**config.mk**
```make
export PLATFORM = asap7
export DESIGN_NAME = mprj_guard_ctrl
export DESIGN_NICKNAME = d
export VERILOG_FILES = /design/src/rtl/mprj_guard_ctrl.sv
export SDC_FILE = /design/constraint.sdc
export NUM_CORES = 1
export LEC_CHECK = 0
export ABC_AREA = 1
export ABC_CLOCK_PERIOD_IN_PS = 700
export BUFFER_PORTS_ARGS = -buffer_cell BUFx2_ASAP7_75t_R
export CAP_MARGIN = 20
export CORE_MARGIN = 1.5
export CORE_UTILIZATION = 35
export CORNER = WC
export CTS_CLUSTER_SIZE = 12
export DETAILED_ROUTE_END_ITERATION = 12
export SKIP_LAST_GASP = 1
export SLEW_MARGIN = 5
export SYNTH_ARGS = -nofsm -noshare
export SYNTH_HDL_FRONTEND = slang
export SYNTH_SLANG_ARGS = --single-unit
```
**constraint.sdc**
```tcl
# times in ps, capacitances in fF
create_clock -name wb_clk_i -period 700 [get_ports wb_clk_i]
set_input_delay 70 -clock wb_clk_i [delete_from_list [all_inputs] [get_ports wb_clk_i]]
set_output_delay 70 -clock wb_clk_i [all_outputs]
set_load 10 [all_outputs]
```
**src/rtl/mprj_guard_ctrl.sv**
```systemverilog
// Power-up sequencer and wishbone watchdog for the management/user protection buffers.
// Orders user reset, settle and gate enable, and force-terminates stalled or disabled user accesses.
module mprj_guard_ctrl #(
   parameter int unsigned RST_CYCLES    = 16,
   parameter int unsigned SETTLE_CYCLES = 8,
   parameter int unsigned TIMEOUT       = 255,
   parameter logic [31:0] TIMEOUT_DATA  = 32'hBADB_AD00
) (
   input  logic        wb_clk_i,
   input  logic        wb_rst_i,
   input  logic        user_en_req,
   input  logic [63:0] la_iena_cfg,
   input  logic [2:0]  irq_ena_cfg,
   input  logic        mprj_cyc_o_core,
   input  logic        mprj_stb_o_core,
   input  logic        ack_i_gated,
   input  logic [31:0] dat_i_gated,
   output logic        wb_ack_o,
   output logic [31:0] wb_dat_o,
   output logic        mprj_iena_wb,
   output logic [63:0] la_iena_mprj,
   output logic [2:0]  user_irq_ena,
   output logic        user_rst_o,
   output logic        ready_o,
   output logic [2:0]  state_o,
   output logic [1:0]  err_o,
   input  logic        err_clr
);

   typedef enum logic [2:0] {
      S_OFF        = 3'd0,
      S_RESET_HOLD = 3'd1,
      S_SETTLE     = 3'd2,
      S_ON         = 3'd3,
      S_DRAIN      = 3'd4
   } state_e;

   localparam logic [7:0] RST_LOAD    = 8'(RST_CYCLES - 1);
   localparam logic [7:0] SETTLE_LOAD = 8'(SETTLE_CYCLES - 1);
   localparam logic [7:0] WD_LAST     = 8'(TIMEOUT - 1);

   state_e      state_q, state_d;
   logic [7:0]  cnt_q, cnt_d;
   logic [7:0]  wd_q, wd_d;
   logic        force_q, force_d;
   logic [1:0]  err_q, err_d;
   logic [63:0] la_q, la_d;
   logic [2:0]  irq_q, irq_d;

   logic strobe, bus_open, pass_ack, any_ack;

   assign strobe   = mprj_cyc_o_core & mprj_stb_o_core;
   assign bus_open = (state_q == S_ON) || (state_q == S_DRAIN);
   // A pending forced ack owns its cycle; a coincident user ack is discarded.
   assign pass_ack = bus_open & strobe & ack_i_gated & ~force_q;
   assign any_ack  = force_q | pass_ack;

   // NOTE: sequential state uses non-blocking assignments so every register samples pre-edge values.
   always_ff @(posedge wb_clk_i or posedge wb_rst_i) begin
      if (wb_rst_i) begin
         state_q <= S_OFF;
         cnt_q   <= '0;
      end else begin
         state_q <= state_d;
         cnt_q   <= cnt_d;
      end
   end

   // NOTE: every always_comb output gets a default first, so no path can infer a latch.
   always_comb begin
      state_d = state_q;
      cnt_d   = cnt_q;
      case (state_q)
         S_OFF: begin
            if (user_en_req) begin
               state_d = S_RESET_HOLD;
               cnt_d   = RST_LOAD;
            end
         end
         S_RESET_HOLD: begin
            if (!user_en_req) begin
               state_d = S_OFF;
            end else if (cnt_q == 8'd0) begin
               state_d = S_SETTLE;
               cnt_d   = SETTLE_LOAD;
            end else begin
               cnt_d = cnt_q - 8'd1;
            end
         end
         S_SETTLE: begin
            if (!user_en_req) begin
               state_d = S_OFF;
            end else if (cnt_q == 8'd0) begin
               state_d = S_ON;
            end else begin
               cnt_d = cnt_q - 8'd1;
            end
         end
         S_ON: begin
            if (!user_en_req) state_d = strobe ? S_DRAIN : S_OFF;
         end
         S_DRAIN: begin
            if (any_ack || !strobe) state_d = S_OFF;
         end
         default: state_d = S_OFF;
      endcase
   end

   always_comb begin
      wd_d    = '0;
      force_d = 1'b0;
      err_d   = err_q & ~{2{err_clr}};
      if (strobe && !force_q) begin
         if (!bus_open) begin
            force_d  = 1'b1;
            err_d[1] = 1'b1;
         end else if (!ack_i_gated) begin
            if (wd_q == WD_LAST) begin
               force_d  = 1'b1;
               err_d[0] = 1'b1;
            end else begin
               wd_d = wd_q + 8'd1;
            end
         end
      end
      la_d  = (state_d == S_ON) ? la_iena_cfg : '0;
      irq_d = (state_d == S_ON) ? irq_ena_cfg : '0;
   end

   always_ff @(posedge wb_clk_i or posedge wb_rst_i) begin
      if (wb_rst_i) begin
         wd_q    <= '0;
         force_q <= 1'b0;
         err_q   <= '0;
         la_q    <= '0;
         irq_q   <= '0;
      end else begin
         wd_q    <= wd_d;
         force_q <= force_d;
         err_q   <= err_d;
         la_q    <= la_d;
         irq_q   <= irq_d;
      end
   end

   always_comb begin
      user_rst_o   = (state_q == S_OFF) || (state_q == S_RESET_HOLD);
      mprj_iena_wb = bus_open;
      ready_o      = (state_q == S_ON);
      state_o      = state_q;
      la_iena_mprj = la_q;
      user_irq_ena = irq_q;
      err_o        = err_q;
      wb_ack_o     = any_ack;
      wb_dat_o     = force_q ? TIMEOUT_DATA : (pass_ack ? dat_i_gated : '0);
   end

endmodule

```
==> results of run 1 <==
==> flip-flops by register name (all words and copies together), names as in the netlist <==
| register | flops |
|---|---|
| la_iena_mprj | 64 |
| cnt_q | 8 |
| wd_q | 8 |
| state_o | 3 |
| user_irq_ena | 3 |
| err_o | 2 |
| force_q | 1 |
==> tightest hold or removal path, cell delays in order <==
cell and delay (ps):
BUFx2 29, OAI21x1 15, AOI21x1 18
==> timing repair <==
| action | 4_1_cts | 5_1_grt |
|---|---|---|
| endpoints found under the hold margin | 66 | 4 |
| resized for setup | 0 | 0 |
| hold buffers | 65 | 4 |
==> cells in the mapped netlist (all sizes together) <==
cell and instances:
AND2 5, AO21 21, DFFASRHQN 89, OA21 4
OAI22 1, NOR3 1, INV 166, AOI21 7
XNOR2 3, OR3 1, XOR2 4, AOI211 1
AND4 1, OAI21 13, TIEHI 1, BUF 18
AND3 19, NAND3 3, NAND2 32, NOR2 94
==> worst max path at each step <==
stage | startpoint | to
final | state_o[2] | wb_dat_o[29]
after floorplan | wb_rst_i | cnt_q[0]
after global placement | state_o[2] | la_iena_mprj[63]
after global routing | state_o[2] | wb_dat_o[28]
after CTS | state_o[2] | wb_dat_o[29]
after detailed placement | state_o[2] | la_iena_mprj[1]
==> metal layers <==
metal,wire [um],vias to the layer above,GRT usage (%)
M6,0,0,0
M5,76,0,2.87
M3,652,341,11.9
M7,0,-,0
M4,239,86,4.62
M2,571,2512,14.4
M1,-,1994,-
==> final cells by class <==
cell class | count | share of cell area (%)
Tie cell | 89 | 4.18
Sequential cell | 89 | 36.2
Tap cell | 100 | 3.13
Timing Repair Buffer | 288 | 22.9
Clock inverter | 5 | 0.673
Inverter | 166 | 7.89
Clock buffer | 11 | 1.42
Multi-Input combinational cell | 210 | 23.6
==> metrics by stage <==
step	cells	setup WS (ps)	power [W]	cell area, um^2	util [%]
floorplan	572	216	0.000104	69.1	-
global placement	873	163	0.000116	86.2	46.9
detailed placement	873	152	0.000117	86.2	46.9
CTS	954	83.6	0.000193	92.9	50.6
global route	958	62.8	0.000200	93.2	50.7
finish	958	90.2	0.000191	93.2	50.7
==> logic make-up after synthesis <==
kind of cell / share of synthesized area (%)
buffers and inverters: 14.5
AND/OR/NAND/NOR: 24.5
flip-flops: 51.7
AO/OA/AOI/OAI: 7.51
XOR/XNOR: 1.72
other: 0.0670
==> report_power, final <==
group / switching (W) / internal (W)
Sequential: 0.00000200 / 0.0000686
Clock: 0.0000409 / 0.0000304
Combinational: 0.0000296 / 0.0000183
Total: 0.0000726 / 0.000117
==> impl_metrics.ini, run 1 <==
[logic_synthesis]
synthCells = 484
yosysWarningCount = 1
yosysTopAreaCell = DFFASRHQNx1
ys_ff_latch = 89
synth.distinct_cells = 26
syn_avg_cell_area_um2 = 0.135
seq_area_frac_synth_pct = 51.7
ys_top_cells_by_area = DFFASRHQNx1 52%, INVx1 11%, NOR2x1 8.4%, NOR2x2 6.9%, NAND2x1 3.9%
synth_top_cell_area_share_pct = 51.7
netlist_area_um2 = 65.3

[clocking]
cts_tree = done
htree_levels = 3
clk_path_buf_depth = 2
clock_sinks = 89
cts_root_buf = BUFx4
path_clk_slew_ps = 42
cts_buffers = 9
post-cts-setup-buffers = 0
clock_latency_ps = 97

[detailed_routing]
drc_errors = 0
first_iter_violations = 83
viasPerCell = 5.15
wl_per_cell_um = 1.61
drtPass1Iterations = 4
ant_nets = 0
routed-via-count = 4933
drt_wl_total_um = 1540

[sta]
skew_ps = 6.99
fin_tns_setup_ps = 0
drv_slew = 0
hold_ws_ps = 8.59
hold_viol_final = 0
rsz0062_at_grt = no
fmax_mhz = 1640
finalCritPeriodShare_pct = 87.1
finalCriticalPeriod_ps = 610
setup_violations = 0
worst_slew_pin_slew_ps = 234
maxSlewHeadroom_pct = 26.9

[setup_path]
path_class = register to output port
regToRegEndpoint = la_iena_mprj[3]
required_ps = 630
path_buf_inv = 2
rr_worst_depth = 7
crit_fanout = 16
cpPeakStageDelay_ps = 155
crit_path_start_kind = register
worst_setup_path_end_kind = output port
cp_data_arrival_time_ps = 540
cp_cell_sequence = OA21x2 > NOR3x1 > NAND2x1 > INVx1 > AO21x1 > BUFx2
cpMaxStageDelayCell = DFFASRHQNx1
r2r_slack_ps = 147
r2r_start = state_o[2]
cp.depth = 6
crit_family = flip-flops

[cells_and_area]
mostFrequentLayoutCells = 283 x BUFx2, 162 x INVx1, 89 x DFFASRHQNx1, 89 x TIEHIx1, 63 x NOR2x1
final_common_cell = BUFx2
final_layout_size_suffix_gt1_share_pct = 41.7
area_growth_pct = 42.7
diodes = 0
multiInputGateArea_um2 = 22.0
fillers = 951
nets = 959
seq_area_um2 = 33.7

[global_routing]
grt_max_degree = 62
grtUsageTotal_pct = 6.80
grt_pass1_vias = 4956
gr-total-overflow = 0
grt_pass1_wl_um = 2460

[placement]
place.gp.congestion = 0.543
port-buffer-count = 213
hpwl_um = 1230

[pwr]
power_density_nw_per_um2 = 2050
ir_worst_vdd_mv = 1.16
p_leak_nw = 1020

[die]
die_h_um = 16.7
rows = 50
initial_core_util_pct = 35.5
dieWidth_um = 16.7
die_area_um2 = 277
core_area_um2 = 184
io_pins = 214

[flow_run]
maxCapViolCount = 0

[hold_path]
worstHoldPathCells = 3
hold_end = state_o[1]
min_path_type = input port to register
worstHoldStart = user_en_req

[status]
status = finished, final reports clean
Note: power is estimated with default switching activity, not from simulation.
==> run 2: changes to the inputs <==
CORE_UTILIZATION = 30   (was 35)
==> run 2 against run 1 <==
Final area is 0.36% lower; cell count up 0.52%; sequential power about the same; critical path depth did not move; hold slack worse by 5.4 ps; sequential share of layout area grew 0.13 points; setup slack worse by 5.1 ps; via count down 1.6%; routed wire length is 0.84% lower; clock-buffer cell count rose by 2.
==> impl_metrics.ini, run 2 (synthesized netlist as in run 1, its figures left out) <==
[status]
status = finished, final reports clean

[detailed_routing]
drt_wl_total_um = 1530
drtPass1Iterations = 2
viasPerCell = 5.04
drc_errors = 0
routed-via-count = 4852
first_iter_violations = 44
ant_nets = 0
wl_per_cell_um = 1.59

[setup_path]
worst_setup_path_end_kind = output port
rr_worst_depth = 7
path_class = register to output port
cp_cell_sequence = OA21x2 > NOR3x1 > NAND2x1 > INVx1 > AO21x1 > BUFx2
r2r_slack_ps = 152
r2r_start = state_o[2]
crit_path_start_kind = register
cpMaxStageDelayCell = DFFASRHQNx1
crit_fanout = 16
cpPeakStageDelay_ps = 155
regToRegEndpoint = la_iena_mprj[0]
required_ps = 630
cp_data_arrival_time_ps = 545

[clocking]
clock_latency_ps = 94
htree_levels = 3
post-cts-setup-buffers = 0
cts_buffers = 9
clk_path_buf_depth = 2
cts_root_buf = BUFx4
cts_tree = done
post_cts_resized = 0
path_clk_slew_ps = 41
postCtsHoldBufs = 61
clock_sinks = 89

[placement]
hpwl_um = 1220
port-buffer-count = 213
place.gp.congestion = 0.556
dpl.cell_count = 880
dp_slack_ps = 152

[sta]
finalCriticalPeriod_ps = 615
finalCritPeriodShare_pct = 87.8
worst_slew_pin_slew_ps = 236
hold_viol_final = 0
drv_slew = 0
rsz0062_at_grt = no
setup_violations = 0
fmax_mhz = 1630
setup_ws_ps = 85.1
fin_tns_setup_ps = 0
skew_ps = 6.39
maxSlewHeadroom_pct = 26.3

[die]
die_area_um2 = 315
io_pins = 214
die_h_um = 17.8
dieWidth_um = 17.8
core_area_um2 = 214
initial_core_util_pct = 30.5
rows = 54

[cells_and_area]
final_cells = 963
area_growth_pct = 42.2
final_common_cell = BUFx2
largest_reg_flops = 64
diodes = 0
nets = 956
final_layout_size_suffix_gt1_share_pct = 41.5
mostFrequentLayoutCells = 284 x BUFx2, 162 x INVx1, 89 x DFFASRHQNx1, 89 x TIEHIx1, 63 x NOR2x1

[global_routing]
grt_pass1_vias = 4743
grt_max_degree = 47
gr-total-overflow = 0
grtUsageTotal_pct = 5.92
grt_pass1_wl_um = 2400

[pwr]
p_leak_nw = 1010
power.total_w = 0.000190
power_density_nw_per_um2 = 2050
ir_worst_vdd_mv = 0.796

[flow_run]
maxCapViolCount = 0

[hold_path]
min_path_type = input port to async pin
-- run 2: critical path, delay by kind of cell, from the launching register on --
family	cells	cell delay, ps
compound gates	2	125
simple gates	2	50
flops	1	155
buf+inv	2	117
-- run 2: through the flow --
step | instance area [um^2] | hold WS (ps) | util (%)
finish | 92.8 | 3.20 | 43.3
global route | 92.8 | 0.542 | 43.3
CTS | 92.4 | 0.194 | 43.1
detailed placement | 86.2 | 85.1 | 40.3
global placement | 86.2 | 82.7 | 40.3
floorplan | 69.1 | 59.6 | -
-- run 2: worst max path at each step --
stage | startpoint | endpoint | slack (ps) | cells after the start
2_1_floorplan | wb_rst_i | cnt_q[0] | 216 | 1
3_3_place_gp | state_o[2] | user_irq_ena[2] | 159 | 7
3_5_place_dp | state_o[2] | la_iena_mprj[0] | 152 | 7
4_1_cts | state_o[2] | wb_dat_o[13] | 81 | 6
5_1_grt | state_o[2] | wb_dat_o[13] | 57 | 6
6_report | state_o[2] | wb_dat_o[13] | 85 | 6
-- run 2: report_power, final --
part           switching [W]  internal, W  leakage [nW]
logic              0.0000295    0.0000182           820
clock network      0.0000400    0.0000307          28.9
registers         0.00000196    0.0000687           164
total              0.0000714     0.000118          1010
-- run 2: layout make-up --
type	count	area [um^2]
fillers	1152	121
flip-flops and latches	89	33.7
multi-input cells	210	22.0
repair buffers	285	21.0
inverters	166	7.35
tie cells	89	3.89
well taps	108	3.15
clock buffers	13	1.44
clock inverters	3	0.277
-- run 2: layer usage --
layer	wire, um	vias up	global-route usage, %
M3	640	326	10.5
M4	255	90	4.66
M6	0	0	0
M2	554	2448	12.1
M1	-	1988	-
M5	78	0	2.14
M7	0	-	0
==> run 3: changes to the inputs <==
ABC_AREA = default   (was 1)
==> run 3 against run 2 <==
Sequential power shrank 3.4%; setup slack lost 46 ps; largest power group is now clock; routed wire length grew 1.1%; flip-flop and latch count is the same; critical endpoint is now wb_ack_o; clock-buffer cell count shrank 3; register-to-register slack gained 23 ps; critical path depth shrank 1; via count shrank 3.5%; first-iteration DRC count grew 25%; final area shrank 5.5%.
==> impl_metrics.ini, run 3 <==
[pwr]
power.total_w = 0.000173
power_density_nw_per_um2 = 1970
p_int_w = 0.000108
ir_worst_vdd_mv = 0.677
p_sw_w = 0.0000632
pwr-share-seq_pct = 39.6
clock_power_share_pct = 40.7
p_leak_nw = 1080
power_frac_comb_pct = 19.7
p_sw_share_pct = 36.6

[clocking]
post_cts_resized = 0
cts_buffers = 9
cts_root_buf = BUFx4
htree_levels = 3
clock_latency_ps = 97
path_clk_slew_ps = 44
clk_path_buf_depth = 2
cts_tree = done
clock_sinks = 89

[detailed_routing]
drt_wl_total_um = 1550
wl_m4_um = 235
dr_wl_m3_um = 615
wl_per_cell_um = 1.79
drtPass1Iterations = 4
drc_errors = 0
routed-via-count = 4681
ant_nets = 0
viasPerCell = 5.44
first_iter_violations = 55
wl_m2_um = 618

[cells_and_area]
nets = 858
final_util_pct = 44.2
final_layout_size_suffix_gt1_share_pct = 55.4
fillers = 994
mostFrequentLayoutCells = 283 x BUFx2, 89 x DFFASRHQNx1, 89 x TIEHIx1
largest_reg_flops = 64
final_common_cell = BUFx2
diodes = 0
area_growth_pct = 45.4

[global_routing]
grt_pass1_wl_um = 2410
grt_max_degree = 70
gr-total-overflow = 0
grt_pass1_vias = 4643
grtUsageTotal_pct = 6.33

[setup_path]
crit_family = flip-flops
cp_cell_sequence = INVx2 > AND3x1 > OA211x2 > OR2x2 > BUFx2
path_buf_inv = 2
worst_setup_path_end_kind = output port
required_ps = 630
rr_worst_depth = 5
cp.depth = 5
path_class = register to output port
crit_fanout = 33
cpPeakStageDelay_ps = 151
cp_data_arrival_time_ps = 591
cpMaxStageDelayCell = DFFASRHQNx1
crit_path_start_kind = register

[sta]
setup_violations = 0
fin_tns_setup_ps = 0
drv_slew = 0
maxSlewHeadroom_pct = 21.0
hold_viol_final = 0
finalCritPeriodShare_pct = 94.4
worst_slew_pin_slew_ps = 253
fmax_mhz = 1510
skew_ps = 7.87
hold_ws_ps = 10.4
setup_ws_ps = 39.3
finalCriticalPeriod_ps = 661
rsz0062_at_grt = no

[flow_run]
maxCapViolCount = 0

[logic_synthesis]
syn_avg_cell_area_um2 = 0.156
synth_comb_area_leader = simple AND/OR/NAND/NOR gates
ys_ff_latch = 89
ys_top_cells_by_area = DFFASRHQNx1 56%, AND2x2 8.6%, AND2x4 7.3%, INVx1 6.2%, AO21x1 2.5%
synth-compound-area-share_pct = 9.35
yosysWarningCount = 1
synth_fa_ha_area_share_pct = 0
synthCells = 387
synth_top_cell_area_share_pct = 55.9
synthSimpleGateAreaFrac_pct = 23.5
synthArstFlopShare_pct = 100
yosysMostFrequentCell = DFFASRHQNx1
synth.distinct_cells = 36
seq_area_frac_synth_pct = 55.9
synth-xor-area-share_pct = 0.798
netlist_area_um2 = 60.3
yosysTopAreaCell = DFFASRHQNx1
ys_top_cells_by_count = 89 x DFFASRHQNx1, 86 x INVx1, 59 x AND2x2, 30 x AND2x4, 17 x AO21x1
synth_flop_cell = DFFASRHQNx1

[die]
core_area_um2 = 199
io_pins = 214
die_h_um = 17.2
die_area_um2 = 295
rows = 52
dieWidth_um = 17.2
initial_core_util_pct = 30.4

[placement]
place.gp.congestion = 0.602
hpwl_um = 1190
dp_slack_ps = 152
port-buffer-count = 213

[hold_path]
min_path_type = input port to register
worstHoldPathCells = 3

[status]
status = finished, final reports clean
==> run 3: changes by cell type after synthesis, sizes merged, moves of 4 or more <==
cell   before  now
OAI21      13    3
AND2        5   89
OR5         0    4
AOI21       7    3
OR2         0    5
NAND2      32   10
AND3       19   12
INV       166   88
OA211       0    7
NOR2       94    2
AND4        1    8
==> run 3: cells by family after synthesis <==
group / after synthesis
and+or+nand+nor: 137
buffers and inverters: 107
xor gates and xnor gates: 3
DFF: 89
AOI/OAI and AO/OA: 50
other: 1
==> run 3: power groups by stage <==
| stage | Clock (W) | Combinational [W] | Sequential [W] |
|---|---|---|---|
| after detailed placement | 0 | 0.0000285 | 0.0000707 |
| after CTS | 0.0000728 | 0.0000339 | 0.0000684 |
| final | 0.0000702 | 0.0000339 | 0.0000684 |
| after global routing | 0.0000758 | 0.0000357 | 0.0000684 |
| after global placement | 0 | 0.0000284 | 0.0000707 |
| after floorplan | 0 | 0.0000168 | 0.0000705 |
==> run 3: area by class of cell <==
type	instances	area, um^2	area share, %
sequential	89	33.7	38.5
tie	89	3.89	4.44
multi-input combinational	190	20.3	23.2
clock inverter	6	0.802	0.914
tap	104	3.03	3.46
inverter	88	3.92	4.47
clock buffer	10	1.12	1.28
timing repair buffer	285	20.9	23.8
==> run 3: worst register-to-register path, stage by stage (launching register included) <==
cell         delay (ps)
DFFASRHQNx1         128
AND4x2               82
AO21x2               46
AND4x2              105
BUFx6f               83
AND2x2               52
==> run 3: per-layer routing <==
| metal | vias up | share of wire (%) | track usage [%] |
|---|---|---|---|
| M6 | 0 | 0 | 0 |
| M3 | 352 | 40 | 10.4 |
| M5 | 0 | 4.9 | 2.60 |
| M4 | 74 | 15 | 4.26 |
| M2 | 2432 | 40 | 14.3 |
| M7 | - | 0 | 0 |
| M1 | 1823 | - | - |
==> run 3: worst paths after layout <==
path                              from          endpoint  slack, ps
setup reg to reg              cnt_q[0]   la_iena_mprj[3]        175
hold / removal             user_en_req        state_o[2]         10
max in group asynchronous     wb_rst_i  la_iena_mprj[44]        487
setup / recovery            state_o[1]          wb_ack_o         39
hold reg to reg               err_o[1]          err_o[1]         83
min in group asynchronous     wb_rst_i  la_iena_mprj[59]         21
==> run 3: timing repair <==
item | in CTS | in global routing
hold buffers | 69 | 0
endpoints found under the hold margin | 68 | 0
setup buffers | 0 | 0
==> run 3: through the flow <==
step                      instances  area [um^2]
after floorplan                 475         64.2
after global placement          776         80.7
after detailed placement        776         80.7
after CTS                       861         87.7
after global routing            861         87.7
final                           861         87.7
